--- src/rtl/alu_muldiv_sequencer.sv ---
// ---------------------------------------------------------------------------
// alu_muldiv_sequencer
//
// Multi-cycle unsigned 32x32 multiply (MULTU) and 32/32 divide (DIVU).
// The block borrows the shared single-cycle ALU for 32 iterations: shift-add
// for multiply and restoring shift-subtract for divide. The 64-bit result is
// left in hi/lo.
//
// Ports
//   clk          in   rising-edge clock
//   reset        in   asynchronous, active-high reset
//   start        in   request; accepted only in IDLE or DONE
//   op           in   0 = MULTU, 1 = DIVU (captured with start)
//   opa          in   multiplicand / dividend (captured with start)
//   opb          in   multiplier / divisor (captured with start)
//   busy         out  high while iterating
//   done         out  one-cycle pulse, hi/lo valid
//   hi           out  MULTU product[63:32] / DIVU remainder
//   lo           out  MULTU product[31:0]  / DIVU quotient
//   alu_src1     out  ALU Src1
//   alu_src2     out  ALU Src2
//   alu_control  out  ALU ALUControl
//   alu_result   in   ALU result, combinational in the same cycle
//
// State   | meaning
// --------+-----------------------------------------------------------
// IDLE    | no operation in flight, ALU inputs parked at idle values
// RUN     | one multiply/divide step per cycle, cnt = step index
// DONE    | result valid for one cycle; start here chains a new op
// ---------------------------------------------------------------------------
module alu_muldiv_sequencer (
    input  logic        clk,
    input  logic        reset,
    input  logic        start,
    input  logic        op,
    input  logic [31:0] opa,
    input  logic [31:0] opb,
    output logic        busy,
    output logic        done,
    output logic [31:0] hi,
    output logic [31:0] lo,
    output logic [31:0] alu_src1,
    output logic [31:0] alu_src2,
    output logic [3:0]  alu_control,
    input  logic [31:0] alu_result
);

    localparam logic [1:0] ST_IDLE = 2'd0;
    localparam logic [1:0] ST_RUN  = 2'd1;
    localparam logic [1:0] ST_DONE = 2'd2;

    localparam logic [3:0] ALU_ADD = 4'b0010;
    localparam logic [3:0] ALU_SUB = 4'b0110;

    logic [1:0]  state;
    logic [4:0]  cnt;
    logic [31:0] divisor_or_mcand;
    logic        op_q;

    logic [31:0] div_r;
    logic        div_b;
    logic        div_take;
    logic        mul_carry;

    // Divide: the partial remainder shifted left one bit, with the bit that
    // fell out of hi kept separately so the compare covers 33 bits.
    assign div_r = {hi[30:0], lo[31]};
    assign div_b = hi[31];

    assign div_take  = div_b | (div_r >= divisor_or_mcand);
    // The 32-bit add overflowed exactly when the sum wrapped below hi.
    assign mul_carry = (alu_result < hi);

    assign busy = (state == ST_RUN);
    assign done = (state == ST_DONE);

    always_comb begin
        alu_src1    = 32'd0;
        alu_src2    = 32'd0;
        alu_control = ALU_ADD;
        if (state == ST_RUN) begin
            if (op_q) begin
                alu_control = ALU_SUB;
                alu_src1    = div_r;
                alu_src2    = divisor_or_mcand;
            end else begin
                alu_control = ALU_ADD;
                alu_src1    = hi;
                alu_src2    = lo[0] ? divisor_or_mcand : 32'd0;
            end
        end
    end

    always_ff @(posedge clk or posedge reset) begin
        if (reset) begin
            state            <= ST_IDLE;
            cnt              <= 5'd0;
            hi               <= 32'd0;
            lo               <= 32'd0;
            divisor_or_mcand <= 32'd0;
            op_q             <= 1'b0;
        end else begin
            case (state)
                ST_IDLE, ST_DONE: begin
                    if (start) begin
                        hi               <= 32'd0;
                        lo               <= opa;
                        divisor_or_mcand <= opb;
                        op_q             <= op;
                        cnt              <= 5'd0;
                        state            <= ST_RUN;
                    end else begin
                        state <= ST_IDLE;
                    end
                end
                ST_RUN: begin
                    if (op_q) begin
                        hi <= div_take ? alu_result : div_r;
                        lo <= {lo[30:0], div_take};
                    end else begin
                        // 65-bit {carry, sum, lo} shifted right by one.
                        hi <= {mul_carry, alu_result[31:1]};
                        lo <= {alu_result[0], lo[31:1]};
                    end
                    cnt <= cnt + 5'd1;
                    if (cnt == 5'd31) begin
                        state <= ST_DONE;
                    end
                end
                default: begin
                    state <= ST_IDLE;
                end
            endcase
        end
    end

endmodule

--- config.mk ---
export PLATFORM = asap7
export DESIGN_NAME = alu_muldiv_sequencer
export DESIGN_NICKNAME = d
export VERILOG_FILES = /design/src/rtl/alu_muldiv_sequencer.sv
export SDC_FILE = /design/constraint.sdc
export NUM_CORES = 1
export LEC_CHECK = 0
export ABC_CLOCK_PERIOD_IN_PS = 522
export BUFFER_PORTS_ARGS = -buffer_cell BUFx2_ASAP7_75t_R
export CAP_MARGIN = 20
export CELL_PAD_IN_SITES_DETAIL_PLACEMENT = 0
export CELL_PAD_IN_SITES_GLOBAL_PLACEMENT = 1
export CORE_UTILIZATION = 43
export CORNER = TC
export CTS_CLUSTER_SIZE = 24
export DETAILED_ROUTE_END_ITERATION = 6
export PLACE_DENSITY = 0.84
export SLEW_MARGIN = 5
export SYNTH_ARGS = -nofsm -noshare
export SYNTH_HDL_FRONTEND = slang
export SYNTH_SLANG_ARGS = --single-unit
--- constraint.sdc ---
# times in ps, capacitances in fF
create_clock -name clk -period 522 [get_ports clk]
set_input_delay 104.4 -clock clk [delete_from_list [all_inputs] [get_ports clk]]
set_output_delay 104.4 -clock clk [all_outputs]
set_load 1 [all_outputs]
Yosys cells after proc, flatten, opt, wreduce, memory -nomap -nowiden
Index checks and enable logic that the tools add are counted.
Storage, ports and cells
  bits of input ports: 100
  logic and storage cells: 39
  register bits after elaboration: 104
  output and inout bits: 134
Operators by class
  bitwise gates (word level): 1
  muxes and demuxes: 19
  $lt $le $gt $ge: 2
  reduce and logical (&&, ||, !) cells: 5
  add/sub/neg operators: 1
  equality and inequality tests: 5
Operators with widths (count)
  $mux 32: 10
  $pmux 32 s2: 2
  $ge 32x32->1: 1
  $lt 32x32->1: 1
  $pmux 5 s2: 1
  $mux 3: 2
  $add 5x1->5 const B: 1
  $eq 5x5->1 const B: 1
  $mux 5: 1
  $pmux 2 s2: 1
  $reduce_and 2->1: 2
  $eq 2x1->1 const B: 1
  $eq 2x2->1 const B: 1
  $logic_not 2->1: 1
  $mux 2: 1
  $ne 2x1->1 const B: 1
  $ne 2x2->1 const B: 1
  $reduce_bool 2->1: 1
  $reduce_or 2->1: 1
  $mux 1: 1
  $or 1x1->1: 1

Logic depth before layout (Yosys ltp)
Gate-level depths: netlist of the first run.
  depth in word-level cells: 5
  gate-level depth with buffers: 10
  mapped depth without buffers: 8

Least setup slack after synthesis of the first run
No wires, ideal clock.
  kind: register to register
  start: register hi[5]
  end: register hi[2]
  setup time: 8.5 ps
  cell stages (with the launch flop): 10
  buffers on the path: 1
  period minus slack after synthesis: 375.5 ps
  setup slack: 146.5 ps
  data required time: 513.5 ps
  arrival: 367.0 ps
  path through: DFFASRHQNx1 -> XNOR2x1 -> OA211x2 -> OA211x2 -> OA21x2 -> OA21x2 -> OR4x1 -> BUFx3 -> AO22x1 -> AO222x2
Between the ends
  cells in the longest elaborated chain, start to end: 5
Ends and longest elaborated chain
  start, declared: RTL line 40  | output logic [31:0] hi,
  start signal, assigned: RTL line 118  | hi <= div_take ? alu_result : div_r;
  start signal, assigned: RTL line 122  | hi <= {mul_carry, alu_result[31:1]};
  $ge 32x32->1: RTL line 70  | assign div_take = div_b | (div_r >= divisor_or_mcand);
  $or 1x1->1: RTL line 70
  $mux 32: RTL line 118
  $mux 32: RTL line 117  | if (op_q) begin
  $pmux 32 s2: RTL line 103  | case (state)
Every way passes these cells.
A chain may end at the register's enable or synchronous reset.

Worst setup path in the final report of the first run
  start: register state[0]
  end: output port alu_src1[22]
Between the ends
  cells in the longest elaborated chain, start to end: 2
Ends and longest elaborated chain
  start, declared: RTL line 55  | logic [1:0] state;
  start signal, assigned: RTL line 96  | state <= ST_IDLE;
  start signal, assigned: RTL line 111  | state <= ST_RUN;
  start signal, assigned: RTL line 113  | state <= ST_IDLE;
  $eq 2x1->1: RTL line 81  | if (state == ST_RUN) begin
  $mux 32: RTL line 81
  end, declared: RTL line 42  | output logic [31:0] alu_src1,
Every way passes these cells.

==> results of run 1 <==
[metrics by stage]
| step | setup WS, ps | power, mW | hold WS [ps] | utilization |
|---|---|---|---|---|
| 6_report | 22.52 | 2.039 | 46.52 | 0.5238 |
| 5_1_grt | 2.835 | 2.124 | 42.95 | 0.5238 |
| 4_1_cts | 23.73 | 2.046 | 46.45 | 0.5238 |
| 3_5_place_dp | 67.89 | 1.901 | 73.94 | 0.5131 |
| 3_3_place_gp | 69.98 | 1.896 | 72.91 | 0.5131 |
| 2_1_floorplan | 141.0 | 1.610 | 71.25 | - |
[cells in the mapped netlist, drive strengths merged]
master	number
NAND3	1
OR4	8
OA22	3
INV	83
AND5	2
AO221	7
TIELO	1
XOR2	31
DFFASRHQN	104
AOI211	3
AO222	33
TIEHI	1
NOR2	41
BUF	82
AO22	42
OAI22	1
OA21	39
OAI21	5
AND4	2
NAND2	98
AOI21	32
OR2	16
AO32	2
AO21	48
OA211	78
AND3	7
OR3	10
AO211	1
MAJ	12
AOI22	10
XNOR2	2
AND2	69
AOI221	2
NOR3	1
[final cells by class]
| cell class | instances | area, µm² | share of cell area |
|---|---|---|---|
| clock buffer | 9 | 0.9185 | 0.006594 |
| clock inverter | 7 | 1.925 | 0.01382 |
| inverter | 83 | 3.864 | 0.02774 |
| multi-input combinational | 606 | 66.94 | 0.4805 |
| sequential | 104 | 39.42 | 0.2830 |
| tap | 120 | 3.499 | 0.02512 |
| tie | 107 | 4.680 | 0.03360 |
| timing repair buffer | 242 | 18.05 | 0.1296 |
[state kept, by name, indices dropped and copies added, names as in the netlist]
register and cells:
hi 32, cnt 5, op_q 1, state 2
lo 32, divisor_or_mcand 32
[cells by family (layout without fill, tap and decap cells)]
family / after synthesis / count (layout) / synth area share
AO/OA/AOI/OAI: 306 / 306 / 0.3200
adder cells (fa/ha/maj): 12 / 12 / 0.01350
other: 2 / 107 / 0.0007498
AND/OR/NAND/NOR: 255 / 255 / 0.1943
XOR/XNOR: 33 / 33 / 0.04574
flip-flops: 104 / 104 / 0.3379
buffers and inverters: 165 / 341 / 0.08773
[power by group]
group / switching [mW] / leakage [nW] / total (mW) / internal [mW]
Combinational: 0.614 / 77.8 / 1.33 / 0.720
Sequential: 0.168 / 19.3 / 0.559 / 0.391
Clock: 0.101 / 2.35 / 0.145 / 0.0438
Total: 0.883 / 99.5 / 2.04 / 1.16
[worst paths after layout]
kind | from | to | slack [ps] | depth (start not counted)
worst min-delay path | opb[26] | divisor_or_mcand[26] | 47 | 2
worst max-delay path | state[0] | alu_src1[22] | 23 | 5
min in group asynchronous | reset | lo[24] | 60 | 2
max in group asynchronous | reset | divisor_or_mcand[11] | 339 | 3
worst max register to register | hi[29] | hi[11] | 58 | 9
worst min register to register | cnt[3] | state[1] | 67 | 2
[routing by layer]
layer,global-route usage,wire (µm),share of wire
M2,0.2570,1156,0.37
M3,0.2022,1431,0.46
M4,0.03456,372,0.12
M5,0.03805,154,0.049
M6,0,0,0
M7,0,0,0
==> reports/results.ini, run 1 <==
[clock_tree]
cts_tree = built
numClockSinks = 104
cts_buffer_depth = 2
clkTransAtPathRegs_ps = 40
cts_resized = 0
cts_root_buf = BUFx4
cts.htree.levels = 3
clk_latency_ps = 72
numCtsBuffers = 9
postCtsSetupBuffers = 0
cts-hold-fix-buffers = 0

[layout]
nFillCells = 1509
final_area_um2 = 139.3
area_growth_syn_to_layout_pct = 19.40
final_cells = 1278
final_common_cell = BUFx2
num_antenna_cells = 0
layout_common_cells = BUFx2, TIEHIx1, DFFASRHQNx1
final_net_count = 1253
layout-drive-gt1-share = 0.4784

[critical_path]
required_ps = 418
critPathKind = flip-flop to output port
critPathTopFamily = buffers and inverters
start_kind = flip-flop
path_cells = INVx1, NAND2x1, INVx2, OA211x2, BUFx2
endpoint_kind = output port
critPathBufInv = 3
cp.arrival_ps = 395
cpPeakStageDelay_ps = 74
worstPathMaxFanout = 44
slowest_stage = INVx2

[synth]
yosysSeqAreaShare = 0.3379
syn_inst = 877
yosys.cell_types.count = 41
yosysWarnings = 1
ys_ff_latch = 104
synthesis.area_um2 = 116.7
synth_top_area_cell = DFFASRHQNx1
avgSynthCellArea_um2 = 0.1330
synth_top_area_frac = 0.3379
synthTopCellsByArea = DFFASRHQNx1, OA211x2, NAND2x1, AND2x2, AO222x2

[timing]
grt_setup_unrepaired = false
fin_crit_sh = 0.9569
finalMaxSlewViolations = 0
hold_viol = 0
fmax_ghz = 2.002
relSlewSlack = 0.2435
min_period_ps = 499.5
worst_pin_slew_ps = 242.1
setup_viol = 0
fin_setup_tns_ps = 0
finClkSkew_ps = 7.977

[placed_design]
io_buffer_count = 230
place_congestion = 0.5647
placed_cell_area_um2 = 136.5
dp_hpwl_um = 2268
dpl.cell_count = 1262

[global_routing]
grt_pass1_vias = 8694
overflow = 0
grt_usage = 0.1078
grt_max_degree = 75
grt_pass1_wl_um = 4760

[power]
p_per_area_nw_per_um2 = 14630
p_leak_nw = 99.46
vdd_ir_drop_max_mv = 4.897

[routing]
route.detailed.drc = 0
route.antenna.remaining_nets = 0
wl_um = 3115
drtIter0Drc = 198
wl_per_cell_um = 2.437
drt-pass1-iter-count = 4
via_count = 9655
via_per_inst = 7.555

[floorplanning]
dieArea_um2 = 341.2
core_um2 = 265.9
fp.dieW_um = 18.47
io_pins = 234
initial_core_util = 0.4387
die_height_um = 18.47
rows = 60

[hold_path]
hold_class = input port to flip-flop

[run_status]
status = finished, final reports clean

[job]
timing.max_cap.violations = 0

No activity file was read; power rests on OpenSTA's default activity.
==> inputs of run 2 (changes only) <==
--- a/config.mk
+++ b/config.mk
@@ -10,11 +10,13 @@
 export CAP_MARGIN = 20
 export CELL_PAD_IN_SITES_DETAIL_PLACEMENT = 0
 export CELL_PAD_IN_SITES_GLOBAL_PLACEMENT = 1
-export CORE_UTILIZATION = 43
+export CORE_UTILIZATION = 44
 export CORNER = TC
+export CTS_BUF_LIST = BUFx8_ASAP7_75t_R
 export CTS_CLUSTER_SIZE = 24
 export DETAILED_ROUTE_END_ITERATION = 6
-export PLACE_DENSITY = 0.84
+export PLACE_DENSITY = 0.86
+export RECOVER_POWER = 50
 export SLEW_MARGIN = 5
 export SYNTH_ARGS = -nofsm -noshare
 export SYNTH_HDL_FRONTEND = slang
==> run 2 against run 1 <==
Effect of this change:
- the flow now finishes with violations (capacitance limit, slew limit)
- combinational power about the same
- wire length decreased by 1.4%
- clock power increased by 9.7%
- sequential share of layout area increased by 0.12 points
- critical path type is now flip-flop to flip-flop
==> reports/results.ini, run 2 (same netlist as run 1, synthesis figures left out) <==
[power]
vdd_ir_drop_max_mv = 5.448  ; +11%
p_leak_nw = 99.56  ; about the same
p_switching_uw = 869.5  ; -1.5%
power_mw = 2.047  ; +0.42%
p_int_mw = 1.177  ; +1.9%
seqPwrFrac = 0.274  ; about the same
p_per_area_nw_per_um2 = 14760  ; +0.84%
pwr-share-comb = 0.648  ; -0.006
clockPowerShare = 0.078  ; +0.007
switching_share = 0.4248  ; -0.008455

[layout]
layout-drive-gt1-share = 0.4767  ; -0.001727
final_common_cell = BUFx2
layout_common_cells = BUFx2, TIEHIx1, DFFASRHQNx1
nFillCells = 1469  ; -2.7%
num_antenna_cells = 0  ; unchanged
area_growth_syn_to_layout_pct = 18.90
reg_top3 = divisor_or_mcand (32), hi (32), lo (32)
final_net_count = 1253  ; unchanged

[floorplanning]
fp.dieW_um = 18.28  ; -1.0%
io_pins = 234  ; unchanged
core_um2 = 263.3  ; -0.99%
rows = 60  ; unchanged
dieArea_um2 = 334.3  ; -2.0%
initial_core_util = 0.4431  ; +0.004372
die_height_um = 18.28  ; -1.0%

[hold_path]
worstHoldStart = opb[16]
hold_class = input port to flip-flop
holdPathStages = 2  ; unchanged
hold_path_end = divisor_or_mcand[16]

[critical_path]
required_ps = 561  ; +144 ps
rrSetupSlack_ps = 56  ; -2 ps
critPathTopFamily = simple AND/OR/NAND/NOR gates
crit_path_frequent_cell = OR4x1
worstPathMaxFanout = 33  ; -25%
r2r-start = hi[29]
cp.arrival_ps = 505  ; +110 ps
start_kind = flip-flop
r2r_end = hi[2]
r2r_cells = 8  ; -1
critPathKind = flip-flop to flip-flop
slowest_stage = OR4x1
critPathBufInv = 0  ; -3
endpoint_kind = flip-flop
cpPeakStageDelay_ps = 95  ; +21 ps
path_cells = XOR2x1, OR4x1, OR4x1, AO221x1, NAND3x1, OR4x1, AO22x1, AO222x2

[placed_design]
dp_hpwl_um = 2214  ; -2.4%
place_congestion = 0.5616  ; -0.55%
io_buffer_count = 230  ; unchanged

[timing]
finClkSkew_ps = 5.654  ; -2.323 ps
relSlewSlack = -0.8185  ; -1.062
fin_setup_tns_ps = 0  ; unchanged
worst_pin_slew_ps = 581.9  ; +339.8 ps
fin_crit_sh = 0.8923  ; -0.06460
setup_viol = 0  ; unchanged
finalMaxSlewViolations = 63  ; +63
min_period_ps = 465.8  ; -33.72 ps
hold_viol = 0  ; unchanged
grt_setup_unrepaired = false
fmax_ghz = 2.147  ; +7.2%

[run_status]
violations = capacitance limit, slew limit
status = finished, violations left

[routing]
wl_m3_um = 1447  ; +1.1%
wl_um = 3072  ; -1.4%
route.antenna.remaining_nets = 0  ; unchanged
wl_m2_um = 1147  ; -0.78%
drtIter0Drc = 278  ; +40%
via_count = 9762  ; +1.1%
via_per_inst = 7.638  ; +1.1%
drt-pass1-iter-count = 3  ; -1
route.detailed.drc = 0  ; unchanged
wl_m4_um = 349  ; -6.2%
wl_per_cell_um = 2.404  ; -1.4%

[clock_tree]
numCtsBuffers = 9  ; unchanged
cts_buffer_depth = 2  ; unchanged
cts_root_buf = BUFx8
clkTransAtPathRegs_ps = 22  ; -18 ps
clk_latency_ps = 60  ; -13 ps
numClockSinks = 104  ; unchanged
postCtsSetupBuffers = 0  ; unchanged
cts_resized = 0  ; unchanged
cts.htree.levels = 3  ; unchanged
cts-hold-fix-buffers = 0  ; unchanged
cts_tree = built

[global_routing]
overflow = 0  ; unchanged
grt_usage = 0.1089  ; +0.001059
grt_pass1_wl_um = 4804  ; +0.92%
grt_pass1_vias = 9050  ; +4.1%
grt_max_degree = 63  ; -16%

[job]
timing.max_cap.violations = 1  ; +1

[run 2: cell types whose count changed in the layout (fill, tap and decap cells not counted), sizes merged]
cell	previous run	this run
CKINVDC	5	1
INV	85	89
[run 2: metrics by stage]
step           hold WS (ps)  area [µm²]  instances    util  worst slack, ps
2_1_floorplan         71.25       121.3        982       -            141.0
3_3_place_gp          74.32       136.4       1262  0.5180            64.80
3_5_place_dp          75.11       136.4       1262  0.5180            63.68
4_1_cts               63.16       138.8       1278  0.5273            63.48
5_1_grt               61.23       138.7       1278  0.5268            43.50
6_report              65.01       138.7       1278  0.5268            56.24
[run 2: worst max path at each step]
stage,start,end,cells past startpoint
final,hi[29],hi[2],8
after detailed placement,hi[29],hi[8],8
after global routing,hi[29],hi[8],8
after global placement,hi[29],hi[2],8
after CTS,hi[29],hi[8],8
after floorplan,reset,cnt[0],1
[run 2: routing by layer]
layer | vias up | share of wire | global-route usage
M1 | 3530 | - | -
M2 | 5392 | 0.37 | 0.2587
M3 | 713 | 0.47 | 0.2083
M4 | 127 | 0.11 | 0.03655
M5 | 0 | 0.041 | 0.03204
M6 | 0 | 0 | 0
M7 | - | 0 | 0
[run 2: power by group through the flow]
stage	clock, mW	sequential [mW]	combinational, mW
2_1_floorplan	0	0.505	1.10
3_3_place_gp	0	0.565	1.32
3_5_place_dp	0	0.567	1.33
4_1_cts	0.161	0.560	1.33
5_1_grt	0.168	0.572	1.39
6_report	0.159	0.561	1.33
[run 2: layout make-up]
class,count,area [µm²],area share
repair buffers,242,17.89,0.1290
multi-input cells,606,66.94,0.4826
flip-flops and latches,104,39.42,0.2842
tie cells,107,4.680,0.03374
well taps,120,3.499,0.02523
inverters,83,3.835,0.02764
clock buffers,9,1.575,0.01135
clock inverters,7,0.8748,0.006307
